This design was run with a modified .lib file in place of the original IHP SG13G2 PDK's. Gate delays, capacitances and power were changed (see the excerpt below), so these are not the results of the original IHP SG13G2. The PDK's .lef, .gds and wire RC files are unchanged.

`config.mk`:
```
export PLATFORM = ihp-sg13g2
export DESIGN_NAME = window_cmd_arbiter_flat
export DESIGN_NICKNAME = d
export VERILOG_FILES = /design/src/rtl/window_cmd_arbiter_if.sv /design/src/rtl/window_cmd_arbiter.sv /design/src/flat_wrapper.sv
export SDC_FILE = /design/constraint.sdc
export NUM_CORES = 1
export LEC_CHECK = 0
export ABC_AREA = 0
export ABC_CLOCK_PERIOD_IN_PS = 1100
export BUFFER_PORTS_ARGS = -buffer_cell sg13g2_buf_2
export CORE_UTILIZATION = 36
export CTS_CLUSTER_SIZE = 6
export DETAILED_ROUTE_END_ITERATION = 16
export GPL_ROUTABILITY_DRIVEN = 0
export GPL_TIMING_DRIVEN = 0
export LIB_FILES = /design/modified/sg13g2_stdcell_typ_1p20V_25C.lib
export PLACE_DENSITY = 0.53
export REMOVE_ABC_BUFFERS = 1
export SLEW_MARGIN = 20
export SYNTH_ARGS = -nofsm -noshare
export SYNTH_HDL_FRONTEND = slang
export SYNTH_SLANG_ARGS = --single-unit
```
`constraint.sdc`:
```
create_clock -name SYSCLK -period 1.1 [get_ports SYSCLK]
set_input_delay 0.22 -clock SYSCLK [delete_from_list [all_inputs] [get_ports SYSCLK]]
set_output_delay 0.22 -clock SYSCLK [all_outputs]
set_load 0.005 [all_outputs]
```
`src/rtl/window_cmd_arbiter_if.sv`:
```
// Signal bundle between the window command arbiter and its environment:
// raw panel/remote requests, safety inputs, motor feedback and command outputs.
interface window_cmd_arbiter_if;
    logic       drv_up;
    logic       drv_down;
    logic       psg_up;
    logic       psg_down;
    logic       rmt_close;
    logic       child_lock;
    logic       stop_signal;
    logic [1:0] INM;
    logic       s_c_up;
    logic       s_c_down;
    logic [1:0] grant;
    logic       pinch_lock;
    logic       busy;

    // Environment side: drives requests and feedback, observes commands.
    modport master (
        output drv_up, drv_down, psg_up, psg_down, rmt_close,
        output child_lock, stop_signal, INM,
        input  s_c_up, s_c_down, grant, pinch_lock, busy
    );

    // Arbiter side.
    modport slave (
        input  drv_up, drv_down, psg_up, psg_down, rmt_close,
        input  child_lock, stop_signal, INM,
        output s_c_up, s_c_down, grant, pinch_lock, busy
    );
endinterface

```
`src/rtl/window_cmd_arbiter.sv`:
```
// Window command arbiter: synchronizes and debounces five window buttons,
// latches press events, and issues spaced one-cycle up/down command pulses
// to the anti-pinch motor controller, with a pinch-triggered lockout.
module window_cmd_arbiter #(
    parameter int unsigned DEBOUNCE_MS = 20,
    parameter int unsigned GAP_CYCLES  = 2,
    parameter int unsigned LOCKOUT_MS  = 2000
) (
    input logic                 SYSCLK,
    input logic                 RST_N,
    window_cmd_arbiter_if.slave bus
);

    localparam int unsigned NumBtn = 5;
    localparam int unsigned DbW    = $clog2(DEBOUNCE_MS) + 1;
    localparam int unsigned GapW   = $clog2(GAP_CYCLES) + 1;
    localparam int unsigned LkW    = $clog2(LOCKOUT_MS) + 1;

    // Button bit positions.
    localparam int unsigned BDrvUp = 0;
    localparam int unsigned BDrvDn = 1;
    localparam int unsigned BPsgUp = 2;
    localparam int unsigned BPsgDn = 3;
    localparam int unsigned BRmt   = 4;

    localparam logic [NumBtn-1:0] PsgMask = 5'b01100;

    localparam logic [1:0] InmClosing = 2'b01;
    localparam logic [1:0] GntNone    = 2'b00;
    localparam logic [1:0] GntDrv     = 2'b01;
    localparam logic [1:0] GntPsg     = 2'b10;
    localparam logic [1:0] GntRmt     = 2'b11;

    typedef enum logic [1:0] {StIdle, StIssue, StGap, StLockout} state_e;

    logic [NumBtn-1:0] btn_raw;
    logic [NumBtn-1:0] sync1_q, sync1_d, sync2_q, sync2_d;
    logic [NumBtn-1:0] deb_q, deb_d, deb_prev_q, deb_prev_d;
    logic [DbW-1:0]    cnt_q [NumBtn];
    logic [DbW-1:0]    cnt_d [NumBtn];
    logic [NumBtn-1:0] rise;
    logic [NumBtn-1:0] pend_q, pend_d, pend_eff;

    logic stop_s1_q, stop_s1_d, stop_s2_q, stop_s2_d, stop_prev_q, stop_prev_d;
    logic pinch;

    state_e            state_q, state_d;
    logic [GapW-1:0]   gap_cnt_q, gap_cnt_d;
    logic [LkW-1:0]    lock_cnt_q, lock_cnt_d;
    logic              arb;

    logic       s_c_up_q, s_c_up_d, s_c_down_q, s_c_down_d;
    logic [1:0] grant_q, grant_d;
    logic       pinch_lock_q, pinch_lock_d, busy_q, busy_d;

    assign btn_raw = {bus.rmt_close, bus.psg_down, bus.psg_up, bus.drv_down, bus.drv_up};

    // Two-flop synchronizers for buttons and the pressure sensor; edge history.
    always_comb begin
        sync1_d     = btn_raw;
        sync2_d     = sync1_q;
        deb_prev_d  = deb_q;
        stop_s1_d   = bus.stop_signal;
        stop_s2_d   = stop_s1_q;
        stop_prev_d = stop_s2_q;
    end

    // Debounce: flip the level only after DEBOUNCE_MS consecutive opposite samples.
    always_comb begin
        for (int i = 0; i < NumBtn; i++) begin
            deb_d[i] = deb_q[i];
            cnt_d[i] = '0;
            if (sync2_q[i] != deb_q[i]) begin
                if (cnt_q[i] == DbW'(DEBOUNCE_MS - 1)) begin
                    deb_d[i] = sync2_q[i];
                end else begin
                    cnt_d[i] = cnt_q[i] + 1'b1;
                end
            end
        end
    end

    assign rise  = deb_q & ~deb_prev_q;
    assign pinch = stop_s2_q & ~stop_prev_q & (bus.INM == InmClosing);
    // Passenger flags are invisible to arbitration while the child lock is on.
    assign pend_eff = bus.child_lock ? (pend_q & ~PsgMask) : pend_q;

    // Arbiter FSM next state, pending-flag update and registered output values.
    always_comb begin
        state_d    = state_q;
        gap_cnt_d  = gap_cnt_q;
        lock_cnt_d = lock_cnt_q;
        pend_d     = pend_q;
        s_c_up_d   = 1'b0;
        s_c_down_d = 1'b0;
        grant_d    = GntNone;
        arb        = 1'b0;

        case (state_q)
            StIdle: arb = 1'b1;
            StIssue: begin
                state_d   = StGap;
                gap_cnt_d = '0;
            end
            StGap: begin
                // Last gap cycle arbitrates directly so pulses are spaced by
                // exactly GAP_CYCLES idle cycles.
                if (gap_cnt_q == GapW'(GAP_CYCLES - 1)) begin
                    state_d = StIdle;
                    arb     = 1'b1;
                end else begin
                    gap_cnt_d = gap_cnt_q + 1'b1;
                end
            end
            StLockout: begin
                if (lock_cnt_q == LkW'(LOCKOUT_MS - 1)) begin
                    state_d = StIdle;
                end else begin
                    lock_cnt_d = lock_cnt_q + 1'b1;
                end
            end
            default: state_d = StIdle;
        endcase

        // Priority: driver > remote > passenger.
        if (arb && (|pend_eff)) begin
            state_d = StIssue;
            if (pend_eff[BDrvUp]) begin
                s_c_up_d       = 1'b1;
                grant_d        = GntDrv;
                pend_d[BDrvUp] = 1'b0;
            end else if (pend_eff[BDrvDn]) begin
                s_c_down_d     = 1'b1;
                grant_d        = GntDrv;
                pend_d[BDrvDn] = 1'b0;
            end else if (pend_eff[BRmt]) begin
                // Remote close must never stop a window that is already closing.
                pend_d[BRmt] = 1'b0;
                if (bus.INM != InmClosing) begin
                    s_c_up_d = 1'b1;
                    grant_d  = GntRmt;
                end
            end else if (pend_eff[BPsgUp]) begin
                s_c_up_d       = 1'b1;
                grant_d        = GntPsg;
                pend_d[BPsgUp] = 1'b0;
            end else begin
                s_c_down_d     = 1'b1;
                grant_d        = GntPsg;
                pend_d[BPsgDn] = 1'b0;
            end
        end

        if (state_q != StLockout) begin
            pend_d = pend_d | rise;
        end
        if (bus.child_lock) begin
            pend_d = pend_d & ~PsgMask;
        end
        // Contradictory up+down requests from one panel cancel each other.
        if (pend_d[BDrvUp] && pend_d[BDrvDn]) begin
            pend_d[BDrvUp] = 1'b0;
            pend_d[BDrvDn] = 1'b0;
        end
        if (pend_d[BPsgUp] && pend_d[BPsgDn]) begin
            pend_d[BPsgUp] = 1'b0;
            pend_d[BPsgDn] = 1'b0;
        end

        // Pinch overrides everything decided above, including a pending pulse.
        if (pinch) begin
            state_d    = StLockout;
            lock_cnt_d = '0;
            pend_d     = '0;
            s_c_up_d   = 1'b0;
            s_c_down_d = 1'b0;
            grant_d    = GntNone;
        end

        pinch_lock_d = (state_d == StLockout);
        busy_d       = (state_d != StIdle);
    end

    // State, synchronizer, debouncer and output registers.
    always_ff @(posedge SYSCLK or negedge RST_N) begin
        if (!RST_N) begin
            sync1_q      <= '0;
            sync2_q      <= '0;
            deb_q        <= '0;
            deb_prev_q   <= '0;
            for (int i = 0; i < NumBtn; i++) begin
                cnt_q[i] <= '0;
            end
            pend_q       <= '0;
            stop_s1_q    <= 1'b0;
            stop_s2_q    <= 1'b0;
            stop_prev_q  <= 1'b0;
            state_q      <= StIdle;
            gap_cnt_q    <= '0;
            lock_cnt_q   <= '0;
            s_c_up_q     <= 1'b0;
            s_c_down_q   <= 1'b0;
            grant_q      <= GntNone;
            pinch_lock_q <= 1'b0;
            busy_q       <= 1'b0;
        end else begin
            sync1_q      <= sync1_d;
            sync2_q      <= sync2_d;
            deb_q        <= deb_d;
            deb_prev_q   <= deb_prev_d;
            for (int i = 0; i < NumBtn; i++) begin
                cnt_q[i] <= cnt_d[i];
            end
            pend_q       <= pend_d;
            stop_s1_q    <= stop_s1_d;
            stop_s2_q    <= stop_s2_d;
            stop_prev_q  <= stop_prev_d;
            state_q      <= state_d;
            gap_cnt_q    <= gap_cnt_d;
            lock_cnt_q   <= lock_cnt_d;
            s_c_up_q     <= s_c_up_d;
            s_c_down_q   <= s_c_down_d;
            grant_q      <= grant_d;
            pinch_lock_q <= pinch_lock_d;
            busy_q       <= busy_d;
        end
    end

    assign bus.s_c_up     = s_c_up_q;
    assign bus.s_c_down   = s_c_down_q;
    assign bus.grant      = grant_q;
    assign bus.pinch_lock = pinch_lock_q;
    assign bus.busy       = busy_q;

endmodule
```
`src/flat_wrapper.sv`:
```
// flat-port wrapper written by rule: the top's interface ports become plain ports
module window_cmd_arbiter_flat 
#(
    parameter int unsigned DEBOUNCE_MS = 20,
    parameter int unsigned GAP_CYCLES  = 2,
    parameter int unsigned LOCKOUT_MS  = 2000
)
  (SYSCLK, RST_N, bus_drv_up, bus_drv_down, bus_psg_up, bus_psg_down, bus_rmt_close, bus_child_lock, bus_stop_signal, bus_INM, bus_s_c_up, bus_s_c_down, bus_grant, bus_pinch_lock, bus_busy);
  window_cmd_arbiter_if bus_i ();
  input logic SYSCLK;
  input logic RST_N;
  input wire logic [$bits(bus_i.drv_up)-1:0] bus_drv_up;
  input wire logic [$bits(bus_i.drv_down)-1:0] bus_drv_down;
  input wire logic [$bits(bus_i.psg_up)-1:0] bus_psg_up;
  input wire logic [$bits(bus_i.psg_down)-1:0] bus_psg_down;
  input wire logic [$bits(bus_i.rmt_close)-1:0] bus_rmt_close;
  input wire logic [$bits(bus_i.child_lock)-1:0] bus_child_lock;
  input wire logic [$bits(bus_i.stop_signal)-1:0] bus_stop_signal;
  input wire logic [$bits(bus_i.INM)-1:0] bus_INM;
  output wire logic [$bits(bus_i.s_c_up)-1:0] bus_s_c_up;
  output wire logic [$bits(bus_i.s_c_down)-1:0] bus_s_c_down;
  output wire logic [$bits(bus_i.grant)-1:0] bus_grant;
  output wire logic [$bits(bus_i.pinch_lock)-1:0] bus_pinch_lock;
  output wire logic [$bits(bus_i.busy)-1:0] bus_busy;
  assign bus_i.drv_up = bus_drv_up;
  assign bus_i.drv_down = bus_drv_down;
  assign bus_i.psg_up = bus_psg_up;
  assign bus_i.psg_down = bus_psg_down;
  assign bus_i.rmt_close = bus_rmt_close;
  assign bus_i.child_lock = bus_child_lock;
  assign bus_i.stop_signal = bus_stop_signal;
  assign bus_i.INM = bus_INM;
  assign bus_s_c_up = bus_i.s_c_up;
  assign bus_s_c_down = bus_i.s_c_down;
  assign bus_grant = bus_i.grant;
  assign bus_pinch_lock = bus_i.pinch_lock;
  assign bus_busy = bus_i.busy;
  window_cmd_arbiter #(.DEBOUNCE_MS(DEBOUNCE_MS), .GAP_CYCLES(GAP_CYCLES), .LOCKOUT_MS(LOCKOUT_MS)) u_core (.SYSCLK(SYSCLK), .RST_N(RST_N), .bus(bus_i));
endmodule
```
`ihp-sg13g2_excerpts/config.mk`:
```
# Some lines of ihp-sg13g2/config.mk
# A value set with ?= is a default, which the design's own settings replace.
export DONT_USE_CELLS += \
sg13g2_lgcp_1 \
sg13g2_sighold \
sg13g2_slgcp_1 \
sg13g2_dfrbp_2
export CORE_MARGIN ?= 17.5
export PLACE_DENSITY ?= 0.65
export MIN_ROUTING_LAYER    ?= Metal2
export MAX_ROUTING_LAYER    ?= Metal5
```
`ihp-sg13g2_excerpts/tech.lef`:
```
# Some lines of ihp-sg13g2/lef/sg13g2_tech.lef
LAYER Metal1
  TYPE ROUTING ;
  DIRECTION HORIZONTAL ;
  PITCH 0.42 ;
  WIDTH 0.16 ;
END Metal1
LAYER Metal2
  TYPE ROUTING ;
  DIRECTION VERTICAL ;
  PITCH 0.48 ;
  WIDTH 0.20 ;
END Metal2
LAYER Metal3
  TYPE ROUTING ;
  DIRECTION HORIZONTAL ;
  PITCH 0.42 ;
  WIDTH 0.20 ;
END Metal3
LAYER Metal4
  TYPE ROUTING ;
  DIRECTION VERTICAL ;
  PITCH 0.48 ;
  WIDTH 0.20 ;
END Metal4
LAYER Metal5
  TYPE ROUTING ;
  DIRECTION HORIZONTAL ;
  PITCH 0.42 ;
  WIDTH 0.20 ;
END Metal5
# Some lines of ihp-sg13g2/lef/sg13g2_stdcell.lef
SITE CoreSite
  CLASS CORE ;
  SIZE 0.48 BY 3.78 ;
END CoreSite
```
`ihp-sg13g2_excerpts/setRC.tcl`:
```
# Some lines of ihp-sg13g2/setRC.tcl
# kohm/um and pF/um, for estimates until the routed wires are extracted.
set_layer_rc -layer Metal2 -resistance 2.53519E-03 -capacitance 1.69121E-04
set_layer_rc -layer Metal3 -resistance 1.54329E-03 -capacitance 1.82832E-04
set_layer_rc -layer Metal4 -resistance 6.31424E-04 -capacitance 1.66454E-04
set_layer_rc -layer Metal5 -resistance 6.84051E-04 -capacitance 8.57431E-05
set_wire_rc -signal -resistance 2.07259E-03 -capacitance 1.73072E-04
set_wire_rc -clock -resistance 2.48603E-03 -capacitance 1.44812E-04
```
`ihp-sg13g2_excerpts/modified/cells.lib`:
```
/* modified .lib (not the original values) */
/* An excerpt, not the whole library; the values are the modified ones that the flow read. Cells:
   for some kinds of gate, the type with the most instances after synthesis of run 1. Some cells of
   the worst setup path after layout of run 1 are included. Delay tables are given for some arcs of
   that path, cut to the rows and columns near its slews and loads. Of an arc's conditions, only
   those that set its delay on the path are kept. Further tables are examples, with their first few
   index points only. Other cells, attributes and tables are omitted. */
/* /design/modified/sg13g2_stdcell_typ_1p20V_25C.lib (modified) */
library (sg13g2_stdcell_typ_1p20V_25C) {
  delay_model : table_lookup;
  capacitive_load_unit (1,pf);
  leakage_power_unit : "1pW";
  time_unit : "1ns";
  voltage_unit : "1V";
  nom_voltage : 1.2;
  power_lut_template (POWER_7x7ds1) {
    variable_1 : input_transition_time;
    variable_2 : total_output_net_capacitance;
  }
  lu_table_template (TIMING_DELAY_7x7ds1) {
    variable_1 : input_net_transition;
    variable_2 : total_output_net_capacitance;
  }
  power_lut_template (passive_POWER_7x1ds1) {
    variable_1 : input_transition_time;
  }
  cell (sg13g2_a21oi_1) {
    area : 9.072;
    cell_leakage_power : 59.528;
    pin (Y) {
      direction : "output";
      function : "!((A1*A2)+B1)";
    }
    pin (A1) {
      direction : "input";
      capacitance : 0.00289336;
      rise_capacitance : 0.00286648;
      fall_capacitance : 0.00292024;
    }
    pin (A2) {
      direction : "input";
      capacitance : 0.00292751;
      rise_capacitance : 0.00297199;
      fall_capacitance : 0.00288303;
    }
    pin (B1) {
      direction : "input";
      capacitance : 0.00276316;
      rise_capacitance : 0.00283085;
      fall_capacitance : 0.00269548;
    }
  }
  cell (sg13g2_a221oi_1) {
    area : 14.5152;
    pin (Y) {
      direction : "output";
      function : "!((A1*A2)+(B1*B2)+C1)";
      timing () {
        related_pin : "B1";
        timing_sense : negative_unate;
        timing_type : combinational;
        when : "(A1 * !A2 * B2 * !C1)";
        cell_rise (TIMING_DELAY_7x7ds1) {
          index_1 ("0.0186, 0.0966");
          index_2 ("0.001, 0.0234");
          values ( \
            "0.09639, 0.299194", \
            "0.123326, 0.32921" \
          );
        }
      }
    }
    pin (A1) {
      direction : "input";
      capacitance : 0.00284789;
      rise_capacitance : 0.0028236;
      fall_capacitance : 0.00287218;
    }
    pin (A2) {
      direction : "input";
      capacitance : 0.00288237;
      rise_capacitance : 0.00292873;
      fall_capacitance : 0.00283602;
    }
    pin (B1) {
      direction : "input";
      capacitance : 0.00280755;
      rise_capacitance : 0.00279956;
      fall_capacitance : 0.00281554;
    }
    pin (B2) {
      direction : "input";
      capacitance : 0.00289977;
      rise_capacitance : 0.00296184;
      fall_capacitance : 0.0028377;
    }
    pin (C1) {
      direction : "input";
      capacitance : 0.00274166;
      rise_capacitance : 0.00281604;
      fall_capacitance : 0.00266729;
    }
  }
  cell (sg13g2_and2_1) {
    area : 9.072;
    cell_leakage_power : 81.1899;
    pin (X) {
      direction : "output";
      function : "(A*B)";
      timing () {
        related_pin : "A";
        timing_sense : positive_unate;
        timing_type : combinational;
        cell_rise (TIMING_DELAY_7x7ds1) {
          index_1 ("0.0186, 0.0966");
          index_2 ("0.001, 0.0234, 0.039");
          values ( \
            "0.0636456, 0.129679, 0.171634", \
            "0.0945477, 0.161515, 0.203397" \
          );
        }
      }
    }
    pin (A) {
      direction : "input";
      capacitance : 0.00180522;
      rise_capacitance : 0.0018065;
      fall_capacitance : 0.00180393;
    }
    pin (B) {
      direction : "input";
      capacitance : 0.00180065;
      rise_capacitance : 0.00183854;
      fall_capacitance : 0.00176275;
    }
  }
  cell (sg13g2_buf_1) {
    area : 7.2576;
    pin (X) {
      direction : "output";
      function : "A";
      timing () {
        related_pin : "A";
        timing_sense : positive_unate;
        timing_type : combinational;
        cell_fall (TIMING_DELAY_7x7ds1) {
          index_1 ("0.0966, 0.174");
          index_2 ("0.001, 0.0234, 0.039");
          values ( \
            "0.0718043, 0.119394, 0.148751", \
            "0.0885536, 0.13731, 0.166758" \
          );
        }
      }
    }
    pin (A) {
      direction : "input";
      capacitance : 0.00174281;
      rise_capacitance : 0.0017654;
      fall_capacitance : 0.00172022;
    }
  }
  cell (sg13g2_buf_2) {
    area : 9.072;
    pin (X) {
      direction : "output";
      function : "A";
      timing () {
        related_pin : "A";
        timing_sense : positive_unate;
        timing_type : combinational;
        cell_rise (TIMING_DELAY_7x7ds1) {
          index_1 ("0.0186, 0.0966, 0.174");
          index_2 ("0.001, 0.0468");
          values ( \
            "0.0470974, 0.10601", \
            "0.0785471, 0.138367", \
            "0.0988957, 0.15996" \
          );
        }
      }
    }
    pin (A) {
      direction : "input";
      capacitance : 0.00201683;
      rise_capacitance : 0.00205051;
      fall_capacitance : 0.00198315;
    }
  }
  cell (sg13g2_buf_4) {
    area : 14.5152;
    cell_leakage_power : 158.556;
    pin (X) {
      direction : "output";
      function : "A";
    }
    pin (A) {
      direction : "input";
      capacitance : 0.00285066;
      rise_capacitance : 0.00297158;
      fall_capacitance : 0.00272973;
    }
  }
  cell (sg13g2_dfrbpq_1) {
    area : 48.9888;
    cell_leakage_power : 331.835;
    pin (Q) {
      direction : "output";
      function : "IQ";
    }
    pin (CLK) {
      direction : "input";
      capacitance : 0.00210496;
      rise_capacitance : 0.00225671;
      fall_capacitance : 0.00192791;
      internal_power () {
        rise_power (passive_POWER_7x1ds1) {
          index_1 ("0.0186, 0.0966");
          values ( \
            "0.0111573, 0.0107671" \
          );
        }
      }
    }
    pin (D) {
      direction : "input";
      capacitance : 0.00107891;
      rise_capacitance : 0.00107124;
      fall_capacitance : 0.00108659;
    }
    pin (RESET_B) {
      direction : "input";
      capacitance : 0.00386586;
      rise_capacitance : 0.00387341;
      fall_capacitance : 0.00385957;
    }
    ff (IQ,IQN) {
      clear : "RESET_B'";
      clocked_on : "CLK";
      next_state : "D";
    }
  }
  cell (sg13g2_dfrbpq_2) {
    area : 50.8032;
    pin (Q) {
      direction : "output";
      function : "IQ";
      timing () {
        related_pin : "CLK";
        timing_sense : non_unate;
        timing_type : rising_edge;
        cell_rise (TIMING_DELAY_7x7ds1) {
          index_1 ("0.0186, 0.0966, 0.174");
          index_2 ("0.001, 0.0468");
          values ( \
            "0.214373, 0.306234", \
            "0.262436, 0.354285", \
            "0.295315, 0.387144" \
          );
        }
      }
    }
    pin (CLK) {
      direction : "input";
      capacitance : 0.00211209;
      rise_capacitance : 0.00226409;
      fall_capacitance : 0.00193474;
    }
    pin (D) {
      direction : "input";
      capacitance : 0.00108169;
      rise_capacitance : 0.00107413;
      fall_capacitance : 0.00108926;
    }
    pin (RESET_B) {
      direction : "input";
      capacitance : 0.00389935;
      rise_capacitance : 0.00390722;
      fall_capacitance : 0.00389279;
    }
    ff (IQ,IQN) {
      clear : "RESET_B'";
      clocked_on : "CLK";
      next_state : "D";
    }
  }
  cell (sg13g2_inv_1) {
    area : 5.4432;
    cell_leakage_power : 48.5125;
    pin (Y) {
      direction : "output";
      function : "!(A)";
      timing () {
        related_pin : "A";
        timing_sense : negative_unate;
        timing_type : combinational;
        cell_rise (TIMING_DELAY_7x7ds1) {
          index_1 ("0.0186, 0.0966");
          index_2 ("0.001, 0.0234");
          values ( \
            "0.0213873, 0.0882928", \
            "0.0414267, 0.132474" \
          );
        }
      }
    }
    pin (A) {
      direction : "input";
      capacitance : 0.0029248;
      rise_capacitance : 0.00297758;
      fall_capacitance : 0.00287202;
    }
  }
  cell (sg13g2_mux2_1) {
    area : 18.144;
    cell_leakage_power : 140.413;
    pin (X) {
      direction : "output";
      function : "(!S*A0)+(S*A1)";
      timing () {
        related_pin : "A0";
        timing_sense : positive_unate;
        timing_type : combinational;
        cell_rise (TIMING_DELAY_7x7ds1) {
          index_1 ("0.0186, 0.0966");
          index_2 ("0.001, 0.0234, 0.039");
          values ( \
            "0.0606548, 0.114873, 0.148953", \
            "0.08792, 0.142394, 0.176548" \
          );
        }
      }
    }
    pin (A0) {
      direction : "input";
      capacitance : 0.00280836;
      rise_capacitance : 0.00285124;
      fall_capacitance : 0.00276546;
    }
    pin (A1) {
      direction : "input";
      capacitance : 0.00291346;
      rise_capacitance : 0.00295617;
      fall_capacitance : 0.00287074;
    }
    pin (S) {
      direction : "input";
      capacitance : 0.00510081;
      rise_capacitance : 0.00514756;
      fall_capacitance : 0.00505407;
    }
  }
  cell (sg13g2_nand3_1) {
    area : 9.072;
    cell_leakage_power : 70.6197;
    pin (Y) {
      direction : "output";
      function : "!(A*B*C)";
    }
    pin (A) {
      direction : "input";
      capacitance : 0.002563;
      rise_capacitance : 0.00259501;
      fall_capacitance : 0.00253098;
    }
    pin (B) {
      direction : "input";
      capacitance : 0.00267845;
      rise_capacitance : 0.00277227;
      fall_capacitance : 0.00258462;
    }
    pin (C) {
      direction : "input";
      capacitance : 0.00265146;
      rise_capacitance : 0.00275922;
      fall_capacitance : 0.0025437;
    }
  }
  cell (sg13g2_nand4_1) {
    area : 10.8864;
    pin (Y) {
      direction : "output";
      function : "!(A*B*C*D)";
      timing () {
        related_pin : "C";
        timing_sense : negative_unate;
        timing_type : combinational;
        cell_fall (TIMING_DELAY_7x7ds1) {
          index_1 ("0.0186, 0.0966, 0.174");
          index_2 ("0.001, 0.0234");
          values ( \
            "0.0649356, 0.210833", \
            "0.0859688, 0.235424", \
            "0.100666, 0.256799" \
          );
        }
      }
    }
    pin (A) {
      direction : "input";
      capacitance : 0.00255522;
      rise_capacitance : 0.0025832;
      fall_capacitance : 0.00252723;
    }
    pin (B) {
      direction : "input";
      capacitance : 0.0026792;
      rise_capacitance : 0.00276521;
      fall_capacitance : 0.00259318;
    }
    pin (C) {
      direction : "input";
      capacitance : 0.00269587;
      rise_capacitance : 0.00279319;
      fall_capacitance : 0.00259855;
    }
    pin (D) {
      direction : "input";
      capacitance : 0.00266941;
      rise_capacitance : 0.00277793;
      fall_capacitance : 0.0025609;
    }
  }
  cell (sg13g2_nor2_1) {
    area : 7.2576;
    cell_leakage_power : 67.9973;
    pin (Y) {
      direction : "output";
      function : "!(A+B)";
      internal_power () {
        related_pin : "B";
        rise_power (POWER_7x7ds1) {
          index_1 ("0.0186, 0.0966, 0.174");
          index_2 ("0.001, 0.0234");
          values ( \
            "0.00264085, 0.00313479", \
            "0.00254223, 0.00283533", \
            "0.0027244, 0.00280918" \
          );
        }
      }
    }
    pin (A) {
      direction : "input";
      capacitance : 0.00270621;
      rise_capacitance : 0.00268084;
      fall_capacitance : 0.00273157;
    }
    pin (B) {
      direction : "input";
      capacitance : 0.00259796;
      rise_capacitance : 0.00266357;
      fall_capacitance : 0.00253235;
    }
  }
  cell (sg13g2_nor2_2) {
    area : 10.8864;
    pin (Y) {
      direction : "output";
      function : "!(A+B)";
      timing () {
        related_pin : "B";
        timing_sense : negative_unate;
        timing_type : combinational;
        cell_fall (TIMING_DELAY_7x7ds1) {
          index_1 ("0.0186, 0.0966");
          index_2 ("0.001, 0.0234, 0.039");
          values ( \
            "0.0215352, 0.0518953, 0.0709098", \
            "0.0421103, 0.0948843, 0.11929" \
          );
        }
      }
    }
    pin (A) {
      direction : "input";
      capacitance : 0.00516495;
      rise_capacitance : 0.00512426;
      fall_capacitance : 0.00520565;
    }
    pin (B) {
      direction : "input";
      capacitance : 0.00498784;
      rise_capacitance : 0.0051185;
      fall_capacitance : 0.00485718;
    }
  }
  cell (sg13g2_nor4_2) {
    area : 21.7728;
    pin (Y) {
      direction : "output";
      function : "!(A+B+C+D)";
      timing () {
        related_pin : "A";
        timing_sense : negative_unate;
        timing_type : combinational;
        cell_rise (TIMING_DELAY_7x7ds1) {
          index_1 ("0.0186, 0.0966");
          index_2 ("0.001, 0.0468");
          values ( \
            "0.121212, 0.420864", \
            "0.148959, 0.449211" \
          );
        }
      }
    }
    pin (A) {
      direction : "input";
      capacitance : 0.0051254;
      rise_capacitance : 0.00506619;
      fall_capacitance : 0.00518461;
    }
    pin (B) {
      direction : "input";
      capacitance : 0.00508827;
      rise_capacitance : 0.00507283;
      fall_capacitance : 0.00510371;
    }
    pin (C) {
      direction : "input";
      capacitance : 0.00504813;
      rise_capacitance : 0.00507313;
      fall_capacitance : 0.00502313;
    }
    pin (D) {
      direction : "input";
      capacitance : 0.00492523;
      rise_capacitance : 0.00508963;
      fall_capacitance : 0.00476084;
    }
  }
  cell (sg13g2_o21ai_1) {
    area : 9.072;
    cell_leakage_power : 60.7872;
    pin (Y) {
      direction : "output";
      function : "!((A1+A2)*B1)";
      timing () {
        related_pin : "A1";
        timing_sense : negative_unate;
        timing_type : combinational;
        cell_rise (TIMING_DELAY_7x7ds1) {
          index_1 ("0.0186, 0.0966, 0.174");
          index_2 ("0.001, 0.0234");
          values ( \
            "0.0768677, 0.257171", \
            "0.109651, 0.294437", \
            "0.130967, 0.32633" \
          );
        }
      }
    }
    pin (A1) {
      direction : "input";
      capacitance : 0.00276467;
      rise_capacitance : 0.00284063;
      fall_capacitance : 0.00268871;
    }
    pin (A2) {
      direction : "input";
      capacitance : 0.00273929;
      rise_capacitance : 0.00289258;
      fall_capacitance : 0.002586;
    }
    pin (B1) {
      direction : "input";
      capacitance : 0.0026319;
      rise_capacitance : 0.00270569;
      fall_capacitance : 0.0025581;
    }
  }
  cell (sg13g2_or2_1) {
    area : 9.072;
    cell_leakage_power : 71.2349;
    pin (X) {
      direction : "output";
      function : "(A+B)";
      timing () {
        related_pin : "A";
        timing_sense : positive_unate;
        timing_type : combinational;
        cell_rise (TIMING_DELAY_7x7ds1) {
          index_1 ("0.0186, 0.0966");
          index_2 ("0.001, 0.0234");
          values ( \
            "0.0569304, 0.123564", \
            "0.0944657, 0.161628" \
          );
        }
      }
    }
    pin (A) {
      direction : "input";
      capacitance : 0.00244406;
      rise_capacitance : 0.00243471;
      fall_capacitance : 0.00245341;
    }
    pin (B) {
      direction : "input";
      capacitance : 0.00227415;
      rise_capacitance : 0.00232547;
      fall_capacitance : 0.00222282;
    }
  }
  cell (sg13g2_xnor2_1) {
    area : 14.5152;
    cell_leakage_power : 87.6452;
    pin (Y) {
      direction : "output";
      function : "!(A^B)";
      timing () {
        related_pin : "A";
        timing_sense : non_unate;
        timing_type : combinational;
        cell_rise (TIMING_DELAY_7x7ds1) {
          index_1 ("0.0186, 0.0966, 0.174");
          index_2 ("0.001, 0.0234");
          values ( \
            "0.0500444, 0.171502", \
            "0.0753828, 0.201096", \
            "0.0911234, 0.226658" \
          );
        }
      }
      internal_power () {
        related_pin : "B";
        rise_power (POWER_7x7ds1) {
          index_1 ("0.0186, 0.0966, 0.174");
          index_2 ("0.001, 0.0234");
          values ( \
            "0.0128865, 0.012833", \
            "0.0123403, 0.0125957", \
            "0.0123493, 0.0126183" \
          );
        }
      }
    }
    pin (A) {
      direction : "input";
      capacitance : 0.00556557;
      rise_capacitance : 0.00559843;
      fall_capacitance : 0.00553271;
    }
    pin (B) {
      direction : "input";
      capacitance : 0.00503743;
      rise_capacitance : 0.00505851;
      fall_capacitance : 0.00501634;
    }
  }
}
```
The following results are with the modified .lib, not the original.
Word level (Yosys, flattened, before mapping)
Index checks and enable logic that the tools add are counted.

storage, ports and cells
  memory bits (read-only) = 0
  input bits = 11
  memories = 0
  bits in latches = 0
  register bits after elaboration = 80
  bits in writable memories = 0
  logic and storage cells = 130

operators by class
  bitwise gates (word level) = 6
  div/mod/pow operators = 0
  add/subtract/negate cells = 7
  reduce and logical (&&, ||, !) cells = 15
  muxes and demuxes = 56
  shift operators = 0
  $lt $le $gt $ge = 0
  multipliers = 0
  eq/ne operators = 21

operators with widths
  operator                 count
  $mux W6                  10
  $mux W12                 3
  $add A6 B1 Y6 const B    5
  $eq A6 B5 Y1 const B     5
  $mux W2                  14
  $mux W1                  19
  $mux W5                  3
  $reduce_and A2 Y1        7
  $add A12 B1 Y12 const B  1
  $eq A12 B11 Y1 const B   1
  $mux W4                  3
  $eq A2 B1 Y1 const B     3
  $eq A2 B2 Y1 const B     3
  $pmux W2 S3              1
  $reduce_bool A2 Y1       3
  $and A5 B5 Y5            1
  $ne A1 B1 Y1             5
  $not A5 Y5               1
  $or A5 B5 Y5             1
  $reduce_or A5 Y1         1
  $ne A2 B1 Y1 const B     2
  $ne A2 B2 Y1 const B     2
  $pmux W2 S2              1
  $logic_and A1 B1 Y1      3
  other kinds (6)          7

Longest topological paths before layout
Gate-level depths: netlist of run 1.

  word-level depth = 12
  mapped depth = 6
  depth with buffers taken out = 4

Worst setup path after synthesis of run 1
OpenSTA, ideal clock, no wires.

  path type = register to register
  start = register u_core.lock_cnt_q[7]
  end = register u_core.lock_cnt_q[0]
  path buffers = 0
  path slack = 150 ps
  setup time = 176 ps
  data arrival time = 774 ps
  cell stages (with the launch flop) = 5
  cell sequence = dfrbpq_1 > nand4_1 > nor4_2 > nor2_1 > a221oi_1

on the way
  word-level cells in the longest chain between the ends = 3

RTL lines
  what                                RTL line                   text
  start, declared                     window_cmd_arbiter.sv:49   logic [LkW-1:0] lock_cnt_q, lock_cnt_d;
  start signal, assigned              window_cmd_arbiter.sv:220  lock_cnt_q <= lock_cnt_d;
  $eq A12 B11 Y1                      window_cmd_arbiter.sv:116  if (lock_cnt_q == LkW'(LOCKOUT_MS - 1)) begin
  $ne A2 B1 Y1 (no source line)       --
  $reduce_and A2 Y1 (no source line)  --

Every way passes these cells.
A chain may end at the register's enable or synchronous reset.

Final worst setup path of run 1
  start = register u_core.lock_cnt_q[2]
  end = register u_core.lock_cnt_q[0]

The elaborated chain is that of the path after synthesis.

The excerpt's cells in the synthesized netlist of run 1
cells by type
  cell type                      count  total area (um^2)
  dfrbpq_1                       80     3,919.1
  nor2_1                         36     261.3
  xnor2_1                        31     450.0
  a21oi_1                        24     217.7
  inv_1                          23     125.2
  nand3_1                        14     127.0
  o21ai_1                        11     99.8
  and2_1                         8      72.6
  mux2_1                         6      108.9
  or2_1                          4      36.3
  a221oi_1                       3      43.5
  nand4_1                        3      32.7
  buf_4                          2      29.0
  buf_2                          2      18.1
  buf_1                          2      14.5
  nor4_2                         1      21.8
  types not in the excerpt (11)  72     700.4
  all cells                      322    6,277.8

Cell delays on the worst setup path of the routed design of run 1
With extracted wires. A load is pins plus wire; the timer also models wire resistance, so a delay can differ from the table's value at that load.

start of the path
  path type = register to register
  clock arrival at the launching flip-flop = 0.2430 ns

arc by arc
  cell type  pins    transitions  input wire delay (ns)  slew at the input (ns)  fanout  output load (pF)  cell delay (ns)  output arrival (ns)
  dfrbpq_2   CLK->Q  rise->rise   0.0000                 0.0257                  4       0.0141            0.2450           0.4880
  nand4_1    C->Y    rise->fall   0.0002                 0.0537                  2       0.0088            0.1257           0.6138
  buf_1      A->X    fall->fall   0.0001                 0.1078                  1       0.0072            0.0874           0.7013
  nor4_2     A->Y    fall->rise   0.0001                 0.0283                  1       0.0039            0.1438           0.8451
  buf_2      A->X    rise->rise   0.0000                 0.1068                  4       0.0194            0.1051           0.9503
  nor2_2     B->Y    rise->fall   0.0004                 0.0435                  1       0.0034            0.0322           0.9828
  a221oi_1   B1->Y   fall->rise   0.0000                 0.0248                  1       0.0032            0.1187           1.1015

end of the path
  data arrival time = 1.1016 ns
  data required time = 1.1598 ns
  path slack = 0.0582 ns

The following results are with the modified .lib, not the original.
==> impl_metrics.py, run 1 <==
metrics = {
    "worst_hold_path": {
        "worstHoldPathCells": 1,
        "hold_path.class": "in -> reg",
    },
    "run": {
        "cap_viol_max_count": 0,
    },
    "floorplan": {
        "fp.dieW_microns": 167,
        "initial_core_util": 0.371,
        "tap-cell-count": 0,
        "rows": 34,
        "die_y_microns": 167,
        "core_sq_um": 16900,
        "io_pins": 17,
        "die_area_sq_um": 27900,
    },
    "place": {
        "dp_slack_ns": -0.0930,
        "placed_cells": 351,
        "hpwl_mm": 5.84,
        "io_buffers": 16,
    },
    "yosys": {
        "synth_top_cell_by_area": "dfrbpq_1",
        "synth.most_common_cell": "dfrbpq_1",
        "synthFlopType": "dfrbpq_1",
        "yosys.area.top_type_share": 0.624,
        "synth_cell_types": 27,
        "yosys_warnings": 1,
        "syn_avg_cell_area_sq_um": 19.5,
        "synth_area_leaders": "dfrbpq_1, xnor2_1, nor2_1",
        "synth_cells": 322,
        "synth-seq-cells": 80,
        "synth_common_cells": "dfrbpq_1, nor2_1, xnor2_1",
        "seq_area_frac_synth": 0.624,
        "synth.cell_area_sq_um": 6280,
    },
    "outcome": {
        "violations": "max-fanout violations",
        "status": "finished with violations",
    },
    "setup_path": {
        "r2r_cells": 6,
        "path_buf_inv": 2,
        "crit_family": "simple AND/OR/NAND/NOR gates",
        "cp-end-kind": "flop",
        "cp.arrival_ns": 1.10,
        "cp_slowest_cell": "dfrbpq_2",
        "critical_path_cell_count": 6,
        "required_ns": 1.16,
        "path_class": "reg -> reg",
        "crit_fanout": 4,
        "critPathLaunchType": "flop",
        "path_cells": "nand4_1 > buf_1 > nor4_2 > buf_2 > nor2_2 > a221oi_1",
        "cpPeakStageDelay_ns": 0.24,
    },
    "sta": {
        "clock.fmax_mhz": 960,
        "setup_ws_ns": 0.0582,
        "fin_skew_ns": 0.00355,
        "worstMarginPinSlew_ns": 0.254,
        "finalMaxSlewViolations": 0,
        "period_needed_ns": 1.04,
        "finalSetupViolations": 0,
        "hold_violations": 0,
        "maxSlewHeadroom": 0.899,
        "rsz0062_at_grt": "yes",
        "whs_ns": 0.0635,
        "drv_fanout": 1,
        "finalCritPeriodShare": 0.947,
        "fin_setup_tns_ns": 0,
    },
    "clock_network": {
        "cts_sinks": 80,
        "numCtsBuffers": 17,
        "cts_tree": "done",
        "h-tree-depth": 4,
        "clk_path_buf_depth": 2,
        "path_clk_slew_ns": 0.03,
        "cts_root_buf": "buf_4",
        "clk_latency_ns": 0.24,
    },
    "final_layout": {
        "antenna_cells": 0,
        "fillCellCount": 1039,
        "finalNetCount": 391,
        "multi_input_area_sq_um": 2180,
        "seq_area_sq_um": 3930,
        "finalNonFillerCells": 378,
        "areaGrowthSynthToFinish_pct": 11.6,
        "drive_gt1_frac": 0.146,
    },
    "detailed_routing": {
        "vias": 2409,
        "totalWireLength_mm": 8.37,
        "dr.pass1.iters": 4,
        "drc": 0,
        "vias_per_cell": 6.37,
        "drt_iter0_markers": 100,
        "post_drt_wl_per_cell_microns": 22.1,
        "ant_nets": 0,
    },
    "global_route": {
        "gr-total-overflow": 0,
        "grt_first_pass_wirelength_mm": 14.3,
        "grt_max_degree": 17,
        "grt_pass1_vias": 2586,
        "grt_usage": 0.0446,
        "antenna_found_initial": 0,
    },
    "pwr": {
        "powerDensity_nw_per_um2": 1060,
        "p_leak_nw": 356,
        "power_mw": 7.42,
        "vdd_drop_max_mv": 10.7,
    },
}
cell usage in the layout, fill, tap and decap left out, types with 2 or more instances in the layout:
cell type  count
nor2_1        35
nand3b_1       4
buf_1         24
mux2_1         6
a221oi_1       3
a21o_1         2
nor3_1        24
nor4_1         7
and3_1         2
nor2b_1        8
nand3_1       14
or2_1          4
dfrbpq_2       7
dfrbpq_1      73
buf_4          2
nor4_2         2
and2_1         7
nand2_1       12
nand4_1        3
buf_8         16
nand2b_1       6
a21oi_1       24
nor3_2         2
xnor2_1       31
inv_1         23
buf_2         21
o21ai_1       11
sequential cells by signal (all words and copies together), names as in the netlist:
name and flops:
u_core.cnt_q 30, u_core.deb_prev_d 5, u_core.state_q 2, u_core.deb_prev_q 5, u_core.sync1_q 5, u_core.bus.busy 1, u_core.bus.pinch_lock 1, u_core.stop_prev_d 1
u_core.stop_s1_q 1, u_core.sync2_q 5, u_core.lock_cnt_q 12, u_core.stop_prev_q 1, u_core.gap_cnt_q 2, u_core.bus.s_c_down 1, u_core.pend_q 5, u_core.bus.s_c_up 1
u_core.bus.grant 2
routing by layer:
layer | wire length, microns | GRT usage | share of wire | vias to the layer above
Metal5 | 0 | 0 | 0 | -
Metal4 | 134 | 0 | 0.016 | 0
Metal3 | 4090 | 0.0791 | 0.49 | 38
Metal2 | 4140 | 0.101 | 0.49 | 1105
Metal1 | - | - | - | 1266
cell families (layout without fill, tap and decap cells):
logic type	Yosys count	count (layout)	synth area share
XOR/XNOR	31	31	0.0717
multiplexers	6	6	0.0173
AND/OR/NAND/NOR	135	135	0.192
flip-flops	80	80	0.624
AO/OA/AOI/OAI	40	40	0.0616
buffers and inverters	30	86	0.0335
stage by stage:
| step | util | area [sq um] |
|---|---|---|
| after global placement | 0.375 | 6340 |
| after CTS | 0.411 | 6940 |
| final | 0.415 | 7010 |
| after detailed placement | 0.384 | 6480 |
| after global routing | 0.415 | 7010 |
| after floorplan | - | 6190 |
power breakdown:
| part | total, mW | switching (mW) | internal, mW |
|---|---|---|---|
| sequential | 4.43 | 0.123 | 4.30 |
| clock | 2.29 | 0.603 | 1.69 |
| combinational | 0.702 | 0.304 | 0.398 |
| total | 7.42 | 1.03 | 6.39 |
final cells by class:
cell class | count | area share
sequential | 80 | 0.561
timing repair buffer | 46 | 0.0541
multi-input combinational | 212 | 0.311
clock buffer | 17 | 0.0559
inverter | 23 | 0.0179
timing repair:
action,in CTS,in global routing
pin swaps,3,3
cloned,0,0
hold buffers,0,0
setup endpoints to repair,10,18
resized for setup,2,15
setup buffers,8,2
worst paths after layout:
kind                                        end  slack [ns]                 start
setup / recovery           u_core.lock_cnt_q[0]        0.06  u_core.lock_cnt_q[2]
hold / removal                u_core.sync1_q[1]        0.06          bus_drv_down
setup reg to reg           u_core.lock_cnt_q[0]        0.06  u_core.lock_cnt_q[2]
hold reg to reg               u_core.sync2_q[2]        0.24     u_core.sync1_q[2]
max in group asynchronous      u_core.cnt_q[12]        0.42                 RST_N
min in group asynchronous       u_core.cnt_q[8]        0.46                 RST_N
(Power assumes the default switching activity.)
==> inputs of run 2 (changes only) <==
--- a/config.mk
+++ b/config.mk
@@ -8,13 +8,15 @@
 export ABC_AREA = 0
 export ABC_CLOCK_PERIOD_IN_PS = 1100
 export BUFFER_PORTS_ARGS = -buffer_cell sg13g2_buf_2
+export CELL_PAD_IN_SITES_DETAIL_PLACEMENT = 0
+export CELL_PAD_IN_SITES_GLOBAL_PLACEMENT = 1
 export CORE_UTILIZATION = 36
 export CTS_CLUSTER_SIZE = 6
 export DETAILED_ROUTE_END_ITERATION = 16
 export GPL_ROUTABILITY_DRIVEN = 0
 export GPL_TIMING_DRIVEN = 0
 export LIB_FILES = /design/modified/sg13g2_stdcell_typ_1p20V_25C.lib
-export PLACE_DENSITY = 0.53
+export PLACE_DENSITY_LB_ADDON = 0.15
 export REMOVE_ABC_BUFFERS = 1
 export SLEW_MARGIN = 20
 export SYNTH_ARGS = -nofsm -noshare
The following results are with the modified .lib, not the original.
==> run 2 against run 1 <==
  * The run still ends with max-fanout violations unresolved
  * Clock power is essentially flat
  * Largest cell class unchanged
  * Critical path depth fell by 1
  * Worst setup slack lost 0.017 ns
  * Non-clock buffer count rose by 2
  * Routed wire length up 3.3%
  * Clock skew rose by 0.0031 ns
==> impl_metrics.py, run 2 (synthesis results as in run 1) <==
metrics = {
    "outcome": {
        "status": "finished with violations",
        "violations": "max-fanout violations",
    },
    "setup_path": {
        "crit_fanout": 8,
        "path_cells": "nand4_1 > buf_2 > nor4_1 > xnor2_1 > nor2_1",
        "path_class": "reg -> reg",
        "path_buf_inv": 1,
        "required_ns": 1.19,
        "cpPeakStageDelay_ns": 0.25,
        "cp-end-kind": "flop",
        "rrSetupSlack_ns": 0.04,
        "critPathLaunchType": "flop",
        "crit_family": "simple AND/OR/NAND/NOR gates",
        "cp_slowest_cell": "dfrbpq_1",
        "cp.arrival_ns": 1.15,
        "r2r-start": "u_core.lock_cnt_q[2]",
        "critPathLaunch": "u_core.lock_cnt_q[2]",
    },
    "sta": {
        "whs_ns": 0.0618,
        "period_needed_ns": 1.06,
        "fin_skew_ns": 0.00663,
        "clock.fmax_mhz": 944,
        "drv_fanout": 1,
        "worstMarginPinSlew_ns": 0.245,
        "fin_setup_tns_ns": 0,
        "setup_ws_ns": 0.0409,
        "finalCritPeriodShare": 0.963,
        "finalMaxSlewViolations": 0,
        "maxSlewHeadroom": 0.902,
        "hold_violations": 0,
        "finalSetupViolations": 0,
    },
    "final_layout": {
        "largestRegisters": "u_core.cnt_q x30, u_core.lock_cnt_q x12",
        "final_cell_mix": "dfrbpq_1, nor2_1, xnor2_1, nor3_1, buf_1",
        "finalNonFillerCells": 380,
        "antenna_cells": 0,
        "areaGrowthSynthToFinish_pct": 11.8,
        "top_register": "u_core.cnt_q",
        "final_util": 0.415,
        "drive_gt1_frac": 0.139,
        "design_area_sq_um": 7020,
        "largest_reg_flops": 30,
        "finalNetCount": 393,
        "layout_commonest_cell": "dfrbpq_1",
    },
    "clock_network": {
        "cts_sinks": 80,
        "cts_tree": "done",
        "clk_path_buf_depth": 2,
        "h-tree-depth": 4,
        "cts_root_buf": "buf_4",
        "ctsHoldBuffers": 0,
        "numCtsBuffers": 17,
        "clk_latency_ns": 0.25,
        "path_clk_slew_ns": 0.02,
    },
    "global_route": {
        "grt_first_pass_wirelength_mm": 14.2,
        "antenna_found_initial": 0,
        "grt_max_degree": 17,
        "gr-total-overflow": 0,
        "grt_usage": 0.0449,
        "grt_pass1_vias": 2521,
    },
    "pwr": {
        "vdd_drop_max_mv": 12.8,
        "powerDensity_nw_per_um2": 1050,
        "power_mw": 7.40,
        "p_leak_nw": 356,
    },
    "floorplan": {
        "die_y_microns": 167,
        "io_pins": 17,
        "rows": 34,
        "fp.dieW_microns": 167,
        "initial_core_util": 0.371,
        "tap-cell-count": 0,
        "die_area_sq_um": 27900,
        "core_sq_um": 16900,
    },
    "run": {
        "cap_viol_max_count": 0,
    },
    "place": {
        "placed_area_sq_um": 6480,
        "hpwl_mm": 6.14,
        "placed_cells": 350,
        "dp_slack_ns": -0.109,
        "io_buffers": 16,
    },
    "detailed_routing": {
        "wl_metal4_microns": 68,
        "drt_iter0_markers": 67,
        "post_drt_wl_per_cell_microns": 22.8,
        "drc": 0,
        "totalWireLength_mm": 8.65,
        "vias": 2343,
        "metal3_length_mm": 4.24,
        "ant_nets": 0,
        "routedLengthmetal2_mm": 4.34,
        "vias_per_cell": 6.17,
        "dr.pass1.iters": 4,
    },
    "worst_hold_path": {
        "hold_path.class": "in -> reg",
        "hp-start": "bus_drv_up",
    },
}
==> run 2: final cells by class <==
type / count / area, sq um
clock buffers: 17 / 392
fillers: 1032 / 9880
inverters: 23 / 125
multi-input cells: 212 / 2180
flip-flops and latches: 80 / 3930
repair buffers: 48 / 396
==> run 2: where the power goes <==
group,switching [mW],internal [mW]
logic,0.300,0.380
clock network,0.604,1.69
registers,0.124,4.30
total,1.03,6.37
==> run 2: final timing paths <==
path                                               to  cells past startpoint
worst max-delay path            u_core.lock_cnt_q[10]                      5
worst min-delay path                u_core.sync1_q[0]                      1
worst max register to register  u_core.lock_cnt_q[10]                      5
worst min register to register      u_core.sync2_q[4]                      0
max in group asynchronous            u_core.cnt_q[16]                      5
min in group asynchronous           u_core.sync2_q[2]                      2
==> run 2: per-layer routing <==
layer   global-route usage  vias to the layer above  part of all wire
Metal1                   -                     1270                 -
Metal4                   0                        0            0.0079
Metal2               0.102                     1052              0.50
Metal3              0.0793                       21              0.49
Metal5                   0                        -                 0
==> run 2: what timing repair did <==
item / in CTS / in global routing
endpoints found under the setup margin: 13 / 16
pin swaps: 3 / 6
gates resized for setup: 2 / 12
setup buffers: 4 / 9
==> run 2: worst reg2reg max path, stage by stage, from the launching register on <==
cell	delay, ns
dfrbpq_1	0.25
nand4_1	0.12
buf_2	0.12
nor4_1	0.24
xnor2_1	0.13
nor2_1	0.05
==> inputs of run 3 (changes only) <==
--- a/config.mk
+++ b/config.mk
@@ -6,11 +6,12 @@
 export NUM_CORES = 1
 export LEC_CHECK = 0
 export ABC_AREA = 0
-export ABC_CLOCK_PERIOD_IN_PS = 1100
+export ABC_CLOCK_PERIOD_IN_PS = 1000
 export BUFFER_PORTS_ARGS = -buffer_cell sg13g2_buf_2
 export CELL_PAD_IN_SITES_DETAIL_PLACEMENT = 0
 export CELL_PAD_IN_SITES_GLOBAL_PLACEMENT = 1
-export CORE_UTILIZATION = 36
+export CORE_MARGIN = 20
+export CORE_UTILIZATION = 49
 export CTS_CLUSTER_SIZE = 6
 export DETAILED_ROUTE_END_ITERATION = 16
 export GPL_ROUTABILITY_DRIVEN = 0
==> constraint.sdc (replaced) <==
create_clock -name SYSCLK -period 1 [get_ports SYSCLK]
set_input_delay 0.2 -clock SYSCLK [delete_from_list [all_inputs] [get_ports SYSCLK]]
set_output_delay 0.2 -clock SYSCLK [all_outputs]
set_load 0.005 [all_outputs]
The following results are with the modified .lib, not the original.
==> run 3 against run 2 <==
  * The flow finishes with violations (max-fanout violations, negative setup slack)
  * Highest routed layer is now Metal5
  * Flip-flop and latch count unchanged
  * Critical endpoint is now u_core.lock_cnt_q[1]
  * Clock skew shrank 0.0043 ns
  * Die area down 16%
  * Worst setup slack got worse by 0.11 ns
  * Sequential power is 9.9% higher
  * Critical path depth grew 2
  * Sequential share of layout area decreased by 2.7 points
  * Design area increased by 5.4%
  * Global-route usage rose by 0.87 points
  * Critical path type unchanged
  * Largest cell class unchanged
  * Maximum frequency decreased by 1.3%
==> impl_metrics.py, run 3 (synthesis results as in run 1) <==
metrics = {
    "sta": {
        "fin_skew_ns": 0.00230,
        "finalCritPeriodShare": 1.07,
        "maxSlewHeadroom": 0.906,
        "rsz0062_at_grt": "yes",
        "clock.fmax_mhz": 932,
        "fin_setup_tns_ns": -0.520,
        "finalMaxSlewViolations": 0,
        "setup_ws_ns": -0.0725,
        "drv_fanout": 1,
        "finalSetupViolations": 11,
        "whs_ns": 0.0415,
        "hold_violations": 0,
        "worstMarginPinSlew_ns": 0.237,
        "period_needed_ns": 1.07,
    },
    "global_route": {
        "grt_first_pass_wirelength_mm": 14.5,
        "grt_usage": 0.0535,
        "grt_pass1_vias": 2543,
        "antenna_found_initial": 0,
        "gr-total-overflow": 0,
        "grt_max_degree": 17,
    },
    "final_layout": {
        "layout_commonest_cell": "dfrbpq_1",
        "design_area_sq_um": 7400,
        "finalNetCount": 421,
        "final_cell_mix": "dfrbpq_1, buf_1, nor2_1, xnor2_1, a21oi_1",
        "final_util": 0.598,
        "largestRegisters": "u_core.cnt_q x30, u_core.lock_cnt_q x12",
        "antenna_cells": 0,
        "top_register": "u_core.cnt_q",
        "drive_gt1_frac": 0.201,
        "areaGrowthSynthToFinish_pct": 17.9,
        "largest_reg_flops": 30,
    },
    "setup_path": {
        "r2r_cells": 7,
        "rr_endpoint": "u_core.lock_cnt_q[1]",
        "critPathLaunchType": "flop",
        "crit_path_end": "u_core.lock_cnt_q[1]",
        "rrSetupSlack_ns": -0.07,
        "cp.arrival_ns": 1.16,
        "critPathLaunch": "u_core.lock_cnt_q[0]",
        "path_class": "reg -> reg",
        "crit_fanout": 4,
        "cp-end-kind": "flop",
        "required_ns": 1.08,
        "r2r-start": "u_core.lock_cnt_q[0]",
    },
    "clock_network": {
        "h-tree-depth": 4,
        "cts_tree": "done",
        "path_clk_slew_ns": 0.02,
        "numCtsBuffers": 17,
        "clk_path_buf_depth": 2,
        "cts_sinks": 80,
        "clk_latency_ns": 0.24,
        "cts_root_buf": "buf_4",
        "ctsHoldBuffers": 0,
    },
    "outcome": {
        "violations": "max-fanout violations, negative setup slack",
        "status": "finished with violations",
    },
    "place": {
        "dp_slack_ns": -0.187,
        "placed_area_sq_um": 6480,
        "io_buffers": 16,
        "hpwl_mm": 5.75,
    },
    "floorplan": {
        "initial_core_util": 0.508,
        "io_pins": 17,
        "tap-cell-count": 0,
        "rows": 29,
        "core_sq_um": 12400,
        "fp.dieW_microns": 153,
        "die_y_microns": 153,
        "die_area_sq_um": 23500,
    },
    "detailed_routing": {
        "ant_nets": 0,
        "post_drt_wl_per_cell_microns": 22.2,
        "dr.pass1.iters": 4,
        "vias": 2502,
        "drc": 0,
        "vias_per_cell": 6.13,
        "totalWireLength_mm": 9.06,
        "drt_iter0_markers": 84,
    },
    "pwr": {
        "vdd_drop_max_mv": 12.6,
        "p_leak_nw": 196,
        "powerDensity_nw_per_um2": 1160,
    },
    "worst_hold_path": {
        "hold_path.class": "in -> reg",
    },
    "run": {
        "cap_viol_max_count": 0,
    },
}
[run 3: changes by cell type in the layout (fill, tap and decap cells not counted), sizes merged]
cell | before | now
buf | 65 | 93
[run 3: report_power, final]
part / internal, mW / switching (mW)
registers: 4.75 / 0.121
clock network: 1.86 / 0.641
logic: 0.723 / 0.456
total: 7.33 / 1.22
[run 3: worst min-delay path by stage]
stage / from / end / slack, ns / cells after the start
4_1_cts: bus_rmt_close / u_core.sync1_q[4] / 0.03 / 1
2_1_floorplan: u_core.stop_s1_q / u_core.stop_prev_d / 0.24 / 0
5_1_grt: bus_rmt_close / u_core.sync1_q[4] / 0.01 / 1
6_report: bus_psg_up / u_core.sync1_q[2] / 0.04 / 1
3_3_place_gp: u_core.sync1_q[0] / u_core.sync2_q[0] / 0.24 / 0
3_5_place_dp: u_core.sync1_q[0] / u_core.sync2_q[0] / 0.24 / 0
[run 3: repair_timing]
action	CTS	global route
pin swaps	8	18
resized for setup	18	33
setup endpoints to repair	21	28
setup buffers	26	18
[run 3: final cells by class]
class | count | area (sq um)
Multi-Input combinational cell | 212 | 2280
Timing Repair Buffer | 76 | 659
Clock buffer | 17 | 392
Fill cell | 631 | 4970
Inverter | 23 | 127
Sequential cell | 80 | 3940
[run 3: layer usage]
| metal | routed length, microns | track usage |
|---|---|---|
| Metal2 | 4870 | 0.129 |
| Metal3 | 4070 | 0.0898 |
| Metal4 | 114 | 0 |
| Metal5 | 6 | 0 |
[run 3: worst max-delay path: stages, from the launching register on]
cell,delay (ns)
dfrbpq_2,0.24
nand4_1,0.13
buf_4,0.10
nor4_2,0.19
buf_1,0.10
buf_1,0.06
nor2b_2,0.03
nor3_2,0.06
[run 3: through the flow]
| step | std cells | power, mW |
|---|---|---|
| CTS | 393 | 8.27 |
| global route | 408 | 8.84 |
| floorplan | 315 | 5.32 |
| global placement | 331 | 5.50 |
| detailed placement | 350 | 5.55 |
| finish | 408 | 8.55 |
